**src/rtl/ccd_capture_pkg.sv**
```systemverilog
// Shared types, widths and helpers for the ccd_capture sensor front end.
package ccd_capture_pkg;

    localparam int unsigned DATA_W      = 12;
    localparam int unsigned COORD_W     = 16;
    localparam int unsigned FRAME_CNT_W = 32;
    localparam int unsigned DEF_WIDTH   = 1280;
    localparam int unsigned DEF_HEIGHT  = 960;

    typedef enum logic [1:0] {
        IDLE    = 2'd0,
        ARMED   = 2'd1,
        CAPTURE = 2'd2
    } cap_state_e;

    // Test pattern pixel: low six bits of the line above low six bits of the column.
    function automatic logic [DATA_W-1:0] pattern_pix(input logic [COORD_W-1:0] x,
                                                      input logic [COORD_W-1:0] y);
        return {y[5:0], x[5:0]};
    endfunction

endpackage

```
**src/rtl/ccd_capture_if.sv**
```systemverilog
// Sensor/control inputs and the pixel stream toward imgproc.
interface ccd_capture_if;

    logic [ccd_capture_pkg::DATA_W-1:0]      sensor_data;
    logic                                    fval;
    logic                                    lval;
    logic                                    start;
    logic                                    stop;
    logic                                    pattern_sel;

    logic [ccd_capture_pkg::DATA_W-1:0]      pix_data;
    logic                                    dval;
    logic [ccd_capture_pkg::COORD_W-1:0]     x_cont;
    logic [ccd_capture_pkg::COORD_W-1:0]     y_cont;
    logic [ccd_capture_pkg::FRAME_CNT_W-1:0] frame_cont;

    modport master (
        output sensor_data, fval, lval, start, stop, pattern_sel,
        input  pix_data, dval, x_cont, y_cont, frame_cont
    );

    modport slave (
        input  sensor_data, fval, lval, start, stop, pattern_sel,
        output pix_data, dval, x_cont, y_cont, frame_cont
    );

endinterface

```
**src/rtl/ccd_xy_counter.sv**
```systemverilog
// Column/line counters: accept qualification, column hold at WIDTH, line saturation at HEIGHT.
module ccd_xy_counter
    import ccd_capture_pkg::*;
#(
    parameter int unsigned WIDTH  = DEF_WIDTH,
    parameter int unsigned HEIGHT = DEF_HEIGHT
) (
    input  logic               clk,
    input  logic               rst_n,
    input  logic               en,
    input  logic               f,
    input  logic               l,
    input  logic               lvf,
    input  logic               clear,
    output logic               accept_c,
    output logic [COORD_W-1:0] x,
    output logic [COORD_W-1:0] y
);

    logic x_room;
    logic y_room;

    assign x_room   = (x < COORD_W'(WIDTH));
    assign y_room   = (y < COORD_W'(HEIGHT));
    assign accept_c = en & f & l & x_room & y_room;

    always_ff @(posedge clk or negedge rst_n) begin
        if (!rst_n) begin
            x <= '0;
            y <= '0;
        end else if (clear) begin
            x <= '0;
            y <= '0;
        end else if (en) begin
            if (lvf) begin
                x <= '0;
                if (y_room) begin
                    y <= y + COORD_W'(1);
                end
            end else if (accept_c) begin
                x <= x + COORD_W'(1);
            end
        end
    end

endmodule

```
**src/rtl/ccd_capture.sv**
```systemverilog
// Raw sensor capture: whole-frame start/stop gating, X/Y tagging and frame counting.
// Optional CCD_CAPTURE_PATTERN_EN replaces sensor data with a coordinate test pattern.
module ccd_capture
    import ccd_capture_pkg::*;
#(
    parameter int unsigned WIDTH  = DEF_WIDTH,
    parameter int unsigned HEIGHT = DEF_HEIGHT
) (
    input logic          clk,
    input logic          rst_n,
    ccd_capture_if.slave bus
);

    logic [DATA_W-1:0]      d;
    logic                   f, l, f_d, l_d;
    logic                   start_q, stop_q;
    logic                   fvr, fvf, lvf;

    cap_state_e             state, state_nxt;
    logic                   stop_req;
    logic                   xy_clear_c, capture_c, frame_done_c, stop_set_c;

    logic                   accept_c;
    logic [COORD_W-1:0]     x, y;
    logic [DATA_W-1:0]      pix_sel_c;

    logic [DATA_W-1:0]      data_q;
    logic                   dval_q;
    logic [COORD_W-1:0]     x_q, y_q;
    logic [FRAME_CNT_W-1:0] frame_q;

    // Input stage with delayed strobes for edge detection
    always_ff @(posedge clk or negedge rst_n) begin
        if (!rst_n) begin
            d       <= '0;
            f       <= 1'b0;
            l       <= 1'b0;
            f_d     <= 1'b0;
            l_d     <= 1'b0;
            start_q <= 1'b0;
            stop_q  <= 1'b0;
        end else begin
            d       <= bus.sensor_data;
            f       <= bus.fval;
            l       <= bus.lval;
            f_d     <= f;
            l_d     <= l;
            start_q <= bus.start;
            stop_q  <= bus.stop;
        end
    end

    assign fvr = f & ~f_d;
    assign fvf = ~f & f_d;
    assign lvf = ~l & l_d;

    always_ff @(posedge clk or negedge rst_n) begin
        if (!rst_n) begin
            state <= IDLE;
        end else begin
            state <= state_nxt;
        end
    end

    // Stop wins over start; a running frame always completes before leaving CAPTURE
    always_comb begin
        state_nxt = state;
        case (state)
            IDLE: begin
                if (stop_q) begin
                    state_nxt = IDLE;
                end else if (start_q) begin
                    state_nxt = ARMED;
                end
            end
            ARMED: begin
                if (stop_q) begin
                    state_nxt = IDLE;
                end else if (fvr) begin
                    state_nxt = CAPTURE;
                end
            end
            CAPTURE: begin
                if (fvf) begin
                    state_nxt = (stop_req | stop_q) ? IDLE : ARMED;
                end
            end
            default: state_nxt = IDLE;
        endcase
    end

    always_comb begin
        xy_clear_c   = 1'b0;
        capture_c    = 1'b0;
        frame_done_c = 1'b0;
        stop_set_c   = 1'b0;
        case (state)
            ARMED: begin
                xy_clear_c = fvr & ~stop_q;
            end
            CAPTURE: begin
                capture_c    = 1'b1;
                frame_done_c = fvf;
                stop_set_c   = stop_q;
            end
            default: ;
        endcase
    end

    always_ff @(posedge clk or negedge rst_n) begin
        if (!rst_n) begin
            stop_req <= 1'b0;
        end else if (frame_done_c) begin
            stop_req <= 1'b0;
        end else if (stop_set_c) begin
            stop_req <= 1'b1;
        end
    end

    ccd_xy_counter #(
        .WIDTH  (WIDTH),
        .HEIGHT (HEIGHT)
    ) u_xy_counter (
        .clk      (clk),
        .rst_n    (rst_n),
        .en       (capture_c),
        .f        (f),
        .l        (l),
        .lvf      (lvf),
        .clear    (xy_clear_c),
        .accept_c (accept_c),
        .x        (x),
        .y        (y)
    );

`ifdef CCD_CAPTURE_PATTERN_EN
    logic pat_q;

    always_ff @(posedge clk or negedge rst_n) begin
        if (!rst_n) begin
            pat_q <= 1'b0;
        end else begin
            pat_q <= bus.pattern_sel;
        end
    end

    assign pix_sel_c = pat_q ? pattern_pix(x, y) : d;
`else
    logic unused_pattern;

    assign unused_pattern = bus.pattern_sel;
    assign pix_sel_c      = d;
`endif

    // Output stage: data and coordinates hold between accepted pixels
    always_ff @(posedge clk or negedge rst_n) begin
        if (!rst_n) begin
            data_q <= '0;
            dval_q <= 1'b0;
            x_q    <= '0;
            y_q    <= '0;
        end else begin
            dval_q <= accept_c;
            if (accept_c) begin
                data_q <= pix_sel_c;
                x_q    <= x;
                y_q    <= y;
            end
        end
    end

    always_ff @(posedge clk or negedge rst_n) begin
        if (!rst_n) begin
            frame_q <= '0;
        end else if (frame_done_c) begin
            frame_q <= frame_q + FRAME_CNT_W'(1);
        end
    end

    assign bus.pix_data   = data_q;
    assign bus.dval       = dval_q;
    assign bus.x_cont     = x_q;
    assign bus.y_cont     = y_q;
    assign bus.frame_cont = frame_q;

endmodule

```
**src/flat_wrapper.sv**
```systemverilog
// flat-port wrapper written by rule: the top's interface ports become plain ports
module ccd_capture_flat import ccd_capture_pkg::*;
#(
    parameter int unsigned WIDTH  = DEF_WIDTH,
    parameter int unsigned HEIGHT = DEF_HEIGHT
)
  (clk, rst_n, bus_sensor_data, bus_fval, bus_lval, bus_start, bus_stop, bus_pattern_sel, bus_pix_data, bus_dval, bus_x_cont, bus_y_cont, bus_frame_cont);
  ccd_capture_if bus_i ();
  input logic clk;
  input logic rst_n;
  input wire logic [$bits(bus_i.sensor_data)-1:0] bus_sensor_data;
  input wire logic [$bits(bus_i.fval)-1:0] bus_fval;
  input wire logic [$bits(bus_i.lval)-1:0] bus_lval;
  input wire logic [$bits(bus_i.start)-1:0] bus_start;
  input wire logic [$bits(bus_i.stop)-1:0] bus_stop;
  input wire logic [$bits(bus_i.pattern_sel)-1:0] bus_pattern_sel;
  output wire logic [$bits(bus_i.pix_data)-1:0] bus_pix_data;
  output wire logic [$bits(bus_i.dval)-1:0] bus_dval;
  output wire logic [$bits(bus_i.x_cont)-1:0] bus_x_cont;
  output wire logic [$bits(bus_i.y_cont)-1:0] bus_y_cont;
  output wire logic [$bits(bus_i.frame_cont)-1:0] bus_frame_cont;
  assign bus_i.sensor_data = bus_sensor_data;
  assign bus_i.fval = bus_fval;
  assign bus_i.lval = bus_lval;
  assign bus_i.start = bus_start;
  assign bus_i.stop = bus_stop;
  assign bus_i.pattern_sel = bus_pattern_sel;
  assign bus_pix_data = bus_i.pix_data;
  assign bus_dval = bus_i.dval;
  assign bus_x_cont = bus_i.x_cont;
  assign bus_y_cont = bus_i.y_cont;
  assign bus_frame_cont = bus_i.frame_cont;
  ccd_capture #(.WIDTH(WIDTH), .HEIGHT(HEIGHT)) u_core (.clk(clk), .rst_n(rst_n), .bus(bus_i));
endmodule
```
**config.mk**
```make
export PLATFORM = asap7
export DESIGN_NAME = ccd_capture_flat
export DESIGN_NICKNAME = d
export VERILOG_FILES = /design/src/rtl/ccd_capture_pkg.sv /design/src/rtl/ccd_capture_if.sv /design/src/rtl/ccd_xy_counter.sv /design/src/rtl/ccd_capture.sv /design/src/flat_wrapper.sv
export SDC_FILE = /design/constraint.sdc
export NUM_CORES = 1
export LEC_CHECK = 0
export ABC_AREA = 0
export BUFFER_PORTS_ARGS = -buffer_cell BUFx2_ASAP7_75t_R
export CELL_PAD_IN_SITES_DETAIL_PLACEMENT = 0
export CELL_PAD_IN_SITES_GLOBAL_PLACEMENT = 1
export CORE_MARGIN = 2
export CORE_UTILIZATION = 30
export CORNER = TC
export DETAILED_ROUTE_END_ITERATION = 12
export PLACE_DENSITY_LB_ADDON = 0.1
export SETUP_SLACK_MARGIN = 20.0
export SYNTH_ARGS = -nofsm -noshare
export SYNTH_HDL_FRONTEND = slang
export SYNTH_SLANG_ARGS = --single-unit
```
**constraint.sdc**
```tcl
# times in ps, capacitances in fF
create_clock -name clk -period 455 [get_ports clk]
set_input_delay 68.25 -clock clk [delete_from_list [all_inputs] [get_ports clk]]
set_output_delay 68.25 -clock clk [all_outputs]
set_load 1 [all_outputs]
```
==> qor.txt, run 1 <==
ROUTE
------------------------------------------------------------------------------
Number of DRC markers in iteration 0                                       128
Count of nets left with antenna violations after detail routing              0
First-pass detailed-route iteration total                                    3
Total wire length after detailed routing                               1630 um
Via count                                                                 5269
Final routed wire length divided by cell count                         1.82 um
Vias per inst                                                             5.87
Final routed DRC violation total                                             0

SYNTH
------------------------------------------------------------------------------
Synth Register Bits                                                        130
Mapped Area                                                          82.6 um^2
Sequential fraction of the synthesis area                                59.7%
Number of warnings printed during yosys synthesis                            1
Mean area per synthesized cell                                      0.163 um^2
Instance count of the mapped netlist                                       506
Count of unique library cells instantiated by Yosys                         26

CELLS AND AREA
------------------------------------------------------------------------------
Area taken by flip-flops and latches                                 49.3 um^2
Multi-input combinational cell area                                  27.9 um^2
Area growth, synth to finish                                             27.5%
Antenna diode instance count                                                 0
Share of post-route cells with drive strength above 1                    33.8%
Final non-filler cell area                                            105 um^2
Number of nets at the end of the flow                                      784
Number of inserted filler cells in the final layout                       1346

CRITICAL PATH
------------------------------------------------------------------------------
Startpoint types                                                     flip-flop
Arrival time at the worst endpoint                                      416 ps
Setup crit end kind                                                  flip-flop
Slowest stage delay, CP                                                  83 ps
Most used cell along the critical path                                   OR5x1
Crit Path Max Fanout                                                        12
R2R Setup Slk                                                           103 ps
Crit path launch                                                  u_core.state[0]
CP Data Required Time                                                   519 ps
Slowest stage cell on the critical path                                  OR5x1
Type of the worst setup path                                      flip-flop to flip-flop
R2r startpoint                                                    u_core.state[0]
Worst setup path end                                              u_core.bus.frame_cont[28]
Worst Reg-to-Reg Cells                                                       5
Reg2Reg Capture Point                                             u_core.bus.frame_cont[28]
Cells along the critical path                                     INVx1 -> OR5x1 -> OR5x1 -> OR4x1 -> XNOR2x2

GLOBAL ROUTE
------------------------------------------------------------------------------
Wire length of the first global-routing pass                           2610 um
Maximum number of pins on one net before global-route repair                71
Vias in the first global route                                            5000
Overall global routing resource usage                                    4.75%
Leftover overflow at the end of global routing                               0

PWR
------------------------------------------------------------------------------
Cell Int Power                                                        0.633 mW
Clock Power Share                                                        38.7%
Switching power share of the total                                       29.9%
Leakage power                                                          75.1 nW
Switching power total                                                 0.269 mW
Gate power share                                                         22.7%
Power density normalized to cell area                             8570 nW/um^2
PnR Total Power                                                       0.902 mW
Maximum vdd drop                                                     0.00288 V
Part of the total power dissipated in sequential elements                38.6%

PLACEMENT
------------------------------------------------------------------------------
RePlAce Congestion                                                       0.544
Number of buffers inserted by port buffering                                94
Placed Area                                                          98.0 um^2
Detailed placement HPWL                                                1170 um
Pre-CTS setup slack                                                     103 ps

CLOCKING
------------------------------------------------------------------------------
Clock Tree Buf Depth                                                         2
TritonCTS Buffers                                                           17
Post-cts repair resize count                                                 0
Clk slew on worst S/H paths                                              15 ps
Clock tree root driver cell                                              BUFx4
Skew-Pair Late Insertion Delay                                           84 ps
Post-cts hold buffer count                                                  19
TritonCTS clock tree                                                     built
Total clock sinks                                                          130
H-Tree Level Count                                                           4
Buffer count from post-CTS setup fixing                                      0

FLOORPLANNING
------------------------------------------------------------------------------
Core Region                                                           268 um^2
Overall die width                                                      20.6 um
Initial cell density of the core                                         30.9%
Die Y                                                                  20.6 um
Full die area                                                         424 um^2
Num rows                                                                    60
# IOs                                                                       96

TIMING
------------------------------------------------------------------------------
Worst slew slack as a fraction of its limit                              32.6%
Worst-case hold slack                                                  2.24 ps
Worst Tran Pin Value                                                    216 ps
Fmax                                                                  2.84 GHz
Setup violators final                                                        0
Setup clock skew after layout                                          5.98 ps
Final hold vios                                                              0
Final worst path period need                                            352 ps
Setup TNS                                                                 0 ps
Unrepaired setup endpoints after global routing                          false
Final Cycle Share                                                        77.3%
Slew Viols, Final                                                            0
Worst Setup Slack, final                                                103 ps

JOB
------------------------------------------------------------------------------
Reported max-cap violation count                                             0

WORST HOLD PATH
------------------------------------------------------------------------------
Class of the tightest hold or removal check                       input port to async pin

STATUS
------------------------------------------------------------------------------
Result of the run                                                 finished, final reports clean

-- kinds of logic after synthesis --
kind of cell | Yosys count | share of synthesized area (%)
and+or+nand+nor | 160 | 17.9
xor gates and xnor gates | 32 | 6.23
DFF | 130 | 59.7
other | 1 | 0.0529
AOI/OAI and AO/OA | 73 | 9.60
buffers and inverters | 110 | 6.57
-- critical path, delay by kind of cell, from the launching register on --
family | cells | cell delay [ps]
AND/OR/NAND/NOR | 3 | 200
flip-flops | 1 | 70
buffers and inverters | 1 | 29
XOR/XNOR | 1 | 29
-- power groups by stage --
stage	sequential (mW)	clock, mW	combinational (mW)
after floorplan	0.348	0	0.134
after global placement	0.354	0	0.204
after detailed placement	0.354	0	0.205
after CTS	0.349	0.358	0.209
after global routing	0.351	0.368	0.221
final	0.348	0.349	0.205
-- cells in the final DEF (no fill, tap or decap), types with 2 or more instances in the layout --
| cell type | Yosys | final |
|---|---|---|
| AND2x2 | 16 | 16 |
| OR5x1 | 10 | 10 |
| AOI211x1 | 3 | 3 |
| INVx1 | 90 | 90 |
| BUFx10 | 0 | 19 |
| XNOR2x2 | 31 | 31 |
| AND3x1 | 9 | 9 |
| OAI21x1 | 10 | 10 |
| INVx5 | 0 | 3 |
| OR3x1 | 33 | 33 |
| DFFASRHQNx1 | 130 | 130 |
| OR4x1 | 18 | 18 |
| TIEHIx1 | 1 | 130 |
| NAND2x1 | 37 | 37 |
| OA211x2 | 9 | 9 |
| BUFx3 | 3 | 2 |
| AO21x1 | 9 | 9 |
| OA21x2 | 34 | 34 |
| BUFx6f | 0 | 4 |
| INVx4 | 0 | 4 |
| OR2x2 | 11 | 11 |
| BUFx2 | 16 | 123 |
| AOI21x1 | 8 | 8 |
| BUFx4 | 0 | 2 |
| BUFx8 | 0 | 2 |
| NOR2x1 | 19 | 19 |
| AND4x1 | 4 | 4 |
-- flip-flops by register name, indices dropped and copies added (netlist names) --
| name | cells |
|---|---|
| u_core.bus.frame_cont | 32 |
| u_core.bus.x_cont | 16 |
| u_core.bus.y_cont | 16 |
| u_core.u_xy_counter.x | 16 |
| u_core.u_xy_counter.y | 16 |
| u_core.bus.pix_data | 12 |
| u_core.d | 12 |
| u_core.state | 2 |
| u_core.bus.dval | 1 |
| u_core.f | 1 |
| u_core.f_d | 1 |
| u_core.l | 1 |
| u_core.l_d | 1 |
| u_core.start_q | 1 |
| u_core.stop_q | 1 |
| u_core.stop_req | 1 |
-- cells in the mapped netlist --
library cell	number	area share, %
OR4x1	18	2.2
AND3x1	9	0.95
OA211x2	9	1.3
NAND2x1	37	3.9
OR3x1	33	3.5
AOI21x1	8	1.1
AND2x2	16	1.7
OAI21x1	10	1.4
XNOR2x2	31	6.0
AO21x1	9	0.95
INVx2	1	0.071
NAND3x1	1	0.19
BUFx2	16	1.4
INVx1	90	4.8
AOI211x1	3	0.64
OA21x2	34	4.2
AND4x1	4	0.49
TIEHIx1	1	0.053
NOR2x1	19	2.0
AND5x1	1	0.14
DFFASRHQNx1	130	60
XNOR2x1	1	0.21
NOR3x1	1	0.19
OR2x2	11	1.2
BUFx3	3	0.32
OR5x1	10	1.4
-- metal layers --
layer | global-route usage, % | routed length [um]
M2 | 10.7 | 682
M3 | 8.97 | 766
M4 | 2.26 | 131
M5 | 1.51 | 50
M6 | 0 | 0
M7 | 0 | 0
-- worst min path at each step --
stage,start,to,slack (ps),cells past startpoint
2_1_floorplan,rst_n,u_core.bus.dval,47,0
3_3_place_gp,u_core.stop_req,u_core.stop_req,58,1
3_5_place_dp,u_core.u_xy_counter.y[14],u_core.u_xy_counter.y[14],58,1
4_1_cts,bus_start,u_core.start_q,0.05,2
5_1_grt,bus_sensor_data[11],u_core.d[11],0.6,2
6_report,rst_n,u_core.bus.pix_data[3],2,1
-- through the flow --
stage,util [%],std cells
5_1_grt,39.3,897
6_report,39.3,897
4_1_cts,39.0,886
2_1_floorplan,-,635
3_3_place_gp,36.6,836
3_5_place_dp,36.6,836
-- layout make-up --
| type | instances | area share [%] |
|---|---|---|
| Timing Repair Buffer | 130 | 9.33 |
| Clock inverter | 9 | 0.803 |
| Inverter | 91 | 3.79 |
| Clock buffer | 22 | 4.11 |
| Sequential cell | 130 | 46.8 |
| Tap cell | 120 | 3.32 |
| Tie cell | 130 | 5.40 |
| Multi-Input combinational cell | 265 | 26.5 |
Power figures use the tool's default switching activity.
==> run 2, diff against run 1 <==
==> constraint.sdc (replaced) <==
# times in ps, capacitances in fF
create_clock -name clk -period 290 [get_ports clk]
set_input_delay 43.5 -clock clk [delete_from_list [all_inputs] [get_ports clk]]
set_output_delay 43.5 -clock clk [all_outputs]
set_load 1 [all_outputs]
==> run 2 against run 1 <==
Compared with the run above:
- the flow now finishes with violations (setup timing)
- die area is the same
- clock power grew 58%
- register-to-register slack lost 120 ps
- first-iteration DRC count grew 27%
- power grew 65%
- maximum frequency grew 14%
- critical path type unchanged
==> qor.txt, run 2 (synthesized netlist as in run 1, its figures left out) <==
WORST HOLD PATH
--------------------------------------------------------------------------------
Class of the tightest hold or removal check                         input port to flip-flop
Beginning of the worst hold path                                       bus_start
Worst Hold Depth                                                               4
Worst-case hold path end point                                      u_core.start_q

FLOORPLANNING
--------------------------------------------------------------------------------
Die Y                                                                    20.6 um
Full die area                                                           424 um^2
Initial cell density of the core                                           30.9%
Overall die width                                                        20.6 um
Core Region                                                             268 um^2
# IOs                                                                         96
Num rows                                                                      60

TIMING
--------------------------------------------------------------------------------
Worst Tran Pin Value                                                      121 ps
Setup clock skew after layout                                            5.94 ps
Final Cycle Share                                                           106%
Worst-case hold slack                                                    9.72 ps
Setup violators final                                                         35
Final worst path period need                                              308 ps
Fmax                                                                    3.25 GHz
Worst slew slack as a fraction of its limit                                62.3%
Slew Viols, Final                                                              0
Worst Setup Slack, final                                                -17.9 ps
Unrepaired setup endpoints after global routing                             true
Final hold vios                                                                0

GLOBAL ROUTE
--------------------------------------------------------------------------------
Vias in the first global route                                              5599
Overall global routing resource usage                                      5.07%
Wire length of the first global-routing pass                             2810 um
Maximum number of pins on one net before global-route repair                  41
Leftover overflow at the end of global routing                                 0

CRITICAL PATH
--------------------------------------------------------------------------------
Slowest stage cell on the critical path                              DFFASRHQNx1
Crit Path Max Fanout                                                           5
Arrival time at the worst endpoint                                        372 ps
Buf/Inv on CP                                                                  1
Reg2Reg Capture Point                                               u_core.bus.frame_cont[29]
R2r startpoint                                                      u_core.bus.frame_cont[10]
CP Data Required Time                                                     354 ps
Startpoint types                                                       flip-flop
Most used cell along the critical path                                     OR4x1
Slowest stage delay, CP                                                    61 ps
Largest delay contributor family on the critical path               simple AND/OR/NAND/NOR gates
Cells along the critical path                                       OR4x1 -> BUFx3 -> OR5x1 -> OR3x2 -> OR4x1 -> XNOR2x2
R2R Setup Slk                                                             -18 ps
Type of the worst setup path                                        flip-flop to flip-flop
Setup crit end kind                                                    flip-flop
Worst Reg-to-Reg Cells                                                         6

CELLS AND AREA
--------------------------------------------------------------------------------
Fraction of the core area covered by cells at the end of the flow          45.4%
Multi-input combinational cell area                                    29.1 um^2
Antenna diode instance count                                                   0
Flip-flop count of the largest register after layout                          32
Number of nets at the end of the flow                                        910
Share of post-route cells with drive strength above 1                      44.8%
Number of inserted filler cells in the final layout                         1333
Area growth, synth to finish                                               47.2%
Non-filler instance count after layout                                      1024
Leading cell types in the layout, fill and taps excluded            BUFx2 (144), DFFASRHQNx1 (130), TIEHIx1 (130)
Leading cell type in the layout, fill and taps excluded                    BUFx2
Area taken by flip-flops and latches                                   49.3 um^2

ROUTE
--------------------------------------------------------------------------------
Via count                                                                   5846
Count of nets left with antenna violations after detail routing                0
Final routed DRC violation total                                               0
Final routed wire length divided by cell count                           1.78 um
First-pass detailed-route iteration total                                      4
Total wire length after detailed routing                                 1830 um
Number of DRC markers in iteration 0                                         162
Vias per inst                                                               5.71

PLACEMENT
--------------------------------------------------------------------------------
Detailed placement HPWL                                                  1230 um
RePlAce Congestion                                                         0.542
Number of buffers inserted by port buffering                                  94
Pre-CTS setup slack                                                     -25.4 ps
Inst Count DP                                                                897

STATUS
--------------------------------------------------------------------------------
Result of the run                                                   finished with violations
Failing checks                                                      setup timing

JOB
--------------------------------------------------------------------------------
Reported max-cap violation count                                               0

CLOCKING
--------------------------------------------------------------------------------
Clock Tree Buf Depth                                                           2
TritonCTS Buffers                                                             17
Clk slew on worst S/H paths                                                17 ps
Skew-Pair Late Insertion Delay                                             85 ps
Total clock sinks                                                            130
Clock tree root driver cell                                                BUFx4
H-Tree Level Count                                                             4
TritonCTS clock tree                                                       built

PWR
--------------------------------------------------------------------------------
Switching power share of the total                                         31.5%
Gate power share                                                           27.3%
Power density normalized to cell area                               12300 nW/um^2
Switching power total                                                   0.471 mW
Clock Power Share                                                          37.1%
Leakage power                                                             108 nW
Maximum vdd drop                                                       0.00553 V
Part of the total power dissipated in sequential elements                  35.6%
Cell Int Power                                                           1.02 mW

[run 2: cell types whose count changed in the layout (fill, tap and decap cells not counted), sizes merged]
cell	previous run	this run
INV	100	99
BUF	152	273
CKINVDC	0	7
[run 2: metal layers]
layer	global-route usage, %	up-vias	wire (um)
M1	-	2262	-
M2	11.2	3292	764
M3	9.97	233	878
M4	2.29	59	132
M5	1.43	0	49
M6	0	0	0
M7	0	-	0
[run 2: worst max-delay path by stage]
stage | start | end | slack [ps] | cells after the start
after floorplan | u_core.bus.frame_cont[8] | u_core.bus.frame_cont[24] | -27 | 5
after global placement | u_core.bus.frame_cont[10] | u_core.bus.frame_cont[24] | -23 | 5
after CTS | u_core.bus.frame_cont[7] | u_core.bus.frame_cont[29] | -19 | 6
after detailed placement | u_core.bus.frame_cont[10] | u_core.bus.frame_cont[24] | -25 | 5
final | u_core.bus.frame_cont[10] | u_core.bus.frame_cont[29] | -18 | 6
after global routing | u_core.bus.frame_cont[10] | u_core.bus.frame_cont[29] | -25 | 6
[run 2: final cells by class]
type / instances / share of cell area (%)
flip-flops and latches: 130 / 40.5
tie cells: 130 / 4.67
inverters: 91 / 3.42
multi-input cells: 265 / 23.9
clock buffers: 19 / 3.10
repair buffers: 254 / 19.0
well taps: 120 / 2.88
clock inverters: 13 / 2.31
repair inverters: 2 / 0.168
[run 2: power groups by stage]
stage                     Sequential, mW  Combinational [mW]  Clock, mW
after floorplan                    0.546               0.215          0
after CTS                          0.532               0.385      0.563
after global placement             0.541               0.358          0
after detailed placement           0.541               0.360          0
after global routing               0.535               0.435      0.583
final                              0.531               0.408      0.553
[run 2: through the flow]
step / area, um^2 / total power [mW] / TNS, ps
final: 122 / 1.49 / -272
after global routing: 122 / 1.55 / -535
after CTS: 117 / 1.48 / -153
after detailed placement: 104 / 0.901 / -199
after global placement: 104 / 0.899 / -179
after floorplan: 89.4 / 0.761 / -120
[run 2: tightest hold or removal path, stage by stage]
cell and delay, ps:
BUFx2 15, BUFx2 17, BUFx2 17, BUFx2 17
[run 2: repair_timing]
item,in CTS,in global routing
setup buffers,16,17
hold buffers,52,0
setup endpoints to repair,77,94
endpoints found under the hold margin,55,0
pin swaps,31,33
cloned,1,9
resized for setup,16,58
==> run 3, diff against run 2 <==
--- a/config.mk
+++ b/config.mk
@@ -7,13 +7,10 @@
 export LEC_CHECK = 0
 export ABC_AREA = 0
 export BUFFER_PORTS_ARGS = -buffer_cell BUFx2_ASAP7_75t_R
-export CELL_PAD_IN_SITES_DETAIL_PLACEMENT = 0
-export CELL_PAD_IN_SITES_GLOBAL_PLACEMENT = 1
 export CORE_MARGIN = 2
 export CORE_UTILIZATION = 30
 export CORNER = TC
 export DETAILED_ROUTE_END_ITERATION = 12
-export PLACE_DENSITY_LB_ADDON = 0.1
 export SETUP_SLACK_MARGIN = 20.0
 export SYNTH_ARGS = -nofsm -noshare
 export SYNTH_HDL_FRONTEND = slang
==> run 3 against run 2 <==
Compared with the run above:
- the flow still finishes with violations (setup timing)
- non-clock buffer count down 18
- sequential share of layout area is 1.0 points higher
- global-route usage is 0.35 points lower
- final cell count decreased by 2.0%
- sequential power is essentially flat
- via count is 1.9% lower
- register-to-register slack is essentially flat
- largest power group is now sequential cells
- highest routed layer unchanged
==> qor.txt, run 3 (synthesized netlist as in run 1, its figures left out) <==
STATUS
------------------------------------------------------------------------------
Result of the run                                                 finished with violations
Failing checks                                                    setup timing

TIMING
------------------------------------------------------------------------------
Setup clock skew after layout                                          5.52 ps
Worst Setup Slack, final                                              -17.4 ps
Worst Tran Pin Value                                                    167 ps
Setup violators final                                                       14
Setup TNS                                                              -141 ps
Slew Viols, Final                                                            0
Worst slew slack as a fraction of its limit                              47.7%
Final hold vios                                                              0
Unrepaired setup endpoints after global routing                           true
Final worst path period need                                            307 ps
Worst-case hold slack                                                  12.8 ps
Final Cycle Share                                                         106%
Fmax                                                                  3.25 GHz

CELLS AND AREA
------------------------------------------------------------------------------
Leading cell types in the layout, fill and taps excluded          BUFx2 (148), DFFASRHQNx1 (130), TIEHIx1 (130)
Area taken by flip-flops and latches                                 49.3 um^2
Multi-input combinational cell area                                  29.6 um^2
Number of inserted filler cells in the final layout                       1360
Area growth, synth to finish                                             43.5%
Final non-filler cell area                                            119 um^2
Number of nets at the end of the flow                                      892
Antenna diode instance count                                                 0
Flip-flop count of the largest register after layout                        32
Leading cell type in the layout, fill and taps excluded                  BUFx2
Share of post-route cells with drive strength above 1                    45.1%

ROUTE
------------------------------------------------------------------------------
Total M3 wirelength after detailed routing                              830 um
M4 wire length                                                          129 um
Total wire length after detailed routing                               1680 um
Final routed DRC violation total                                             0
Via count                                                                 5735
Count of nets left with antenna violations after detail routing              0
Vias per inst                                                             5.71
First-pass detailed-route iteration total                                    4
Number of DRC markers in iteration 0                                       107
M2 wire length                                                          663 um
Final routed wire length divided by cell count                         1.67 um

CRITICAL PATH
------------------------------------------------------------------------------
CP Data Required Time                                                   354 ps
Type of the worst setup path                                      flip-flop to flip-flop
Worst Reg-to-Reg Cells                                                       6
Reg2Reg Capture Point                                             u_core.bus.frame_cont[31]
Setup crit end kind                                                  flip-flop
Crit Path Max Fanout                                                         5
R2r startpoint                                                    u_core.bus.frame_cont[12]
R2R Setup Slk                                                           -17 ps
Startpoint types                                                     flip-flop
Arrival time at the worst endpoint                                      371 ps

FLOORPLANNING
------------------------------------------------------------------------------
Num rows                                                                    60
Initial cell density of the core                                         30.9%
Die Y                                                                  20.6 um
Overall die width                                                      20.6 um
Full die area                                                         424 um^2
# IOs                                                                       96
Core Region                                                           268 um^2

CLOCKING
------------------------------------------------------------------------------
Clk slew on worst S/H paths                                              15 ps
Skew-Pair Late Insertion Delay                                           83 ps
TritonCTS Buffers                                                           17
TritonCTS clock tree                                                     built
Total clock sinks                                                          130
Clock tree root driver cell                                              BUFx4
Clock Tree Buf Depth                                                         2
H-Tree Level Count                                                           4

GLOBAL ROUTE
------------------------------------------------------------------------------
Maximum number of pins on one net before global-route repair                50
Wire length of the first global-routing pass                           2630 um
Vias in the first global route                                            5183
Leftover overflow at the end of global routing                               0
Overall global routing resource usage                                    4.72%

PLACEMENT
------------------------------------------------------------------------------
Pre-CTS setup slack                                                   -20.6 ps
Number of buffers inserted by port buffering                                94
RePlAce Congestion                                                       0.534
Detailed placement HPWL                                                1200 um
Placed Area                                                           104 um^2

JOB
------------------------------------------------------------------------------
Reported max-cap violation count                                             0

PWR
------------------------------------------------------------------------------
Leakage power                                                           105 nW
Maximum vdd drop                                                     0.00496 V
Power density normalized to cell area                             12200 nW/um^2

WORST HOLD PATH
------------------------------------------------------------------------------
Class of the tightest hold or removal check                       input port to async pin

## run 3: per-stage QoR
stage	std cells	total power [mW]	utilization (%)
6_report	1004	1.45	44.3
5_1_grt	1004	1.51	44.3
4_1_cts	993	1.45	43.0
3_5_place_dp	901	0.900	38.9
3_3_place_gp	901	0.897	38.9
2_1_floorplan	635	0.761	-
## run 3: how the worst max path moves through the flow
| stage | start | to | slack, ps | cells after the start |
|---|---|---|---|---|
| final | u_core.bus.frame_cont[12] | u_core.bus.frame_cont[31] | -17 | 6 |
| after global routing | u_core.bus.frame_cont[7] | u_core.bus.frame_cont[31] | -24 | 6 |
| after CTS | u_core.bus.frame_cont[12] | u_core.bus.frame_cont[31] | -19 | 6 |
| after detailed placement | u_core.bus.frame_cont[14] | u_core.bus.frame_cont[24] | -21 | 5 |
| after global placement | u_core.bus.frame_cont[9] | u_core.bus.frame_cont[24] | -17 | 5 |
| after floorplan | u_core.bus.frame_cont[8] | u_core.bus.frame_cont[24] | -27 | 5 |
## run 3: layout make-up
type	count	area share [%]
Clock buffer	24	3.69
Clock inverter	6	0.467
Inverter	91	3.49
Multi-Input combinational cell	265	24.9
Sequential cell	130	41.6
Tap cell	120	2.95
Tie cell	130	4.80
Timing Repair Buffer	236	17.9
Timing Repair inverter	2	0.221
## run 3: power breakdown
| group | internal, mW | total, mW | switching (mW) | leakage (nW) |
|---|---|---|---|---|
| Clock | 0.315 | 0.530 | 0.214 | 7.06 |
| Combinational | 0.208 | 0.386 | 0.178 | 77.6 |
| Sequential | 0.500 | 0.533 | 0.0327 | 20.1 |
## run 3: timing repair
item / CTS / global route
setup buffers: 9 / 5
endpoints found under the hold margin: 51 / 0
resized for setup: 22 / 46
cloned: 2 / 6
setup endpoints to repair: 70 / 86
pin swaps: 48 / 30
hold buffers: 51 / 0
## run 3: critical path, stage by stage, from the launching register on
cell	delay (ps)
DFFASRHQNx1	62
OR4x1	45
BUFx3	22
OR5x1	45
OR3x1	41
OR4x1	42
XNOR2x2	30
## run 3: metal layers
metal | GRT usage (%) | up-vias | share of wire [%]
M7 | 0 | - | 0
M2 | 10.4 | 3196 | 40
M1 | - | 2224 | -
M4 | 1.88 | 63 | 7.7
M3 | 9.42 | 252 | 49
M5 | 1.40 | 0 | 3.2
M6 | 0 | 0 | 0
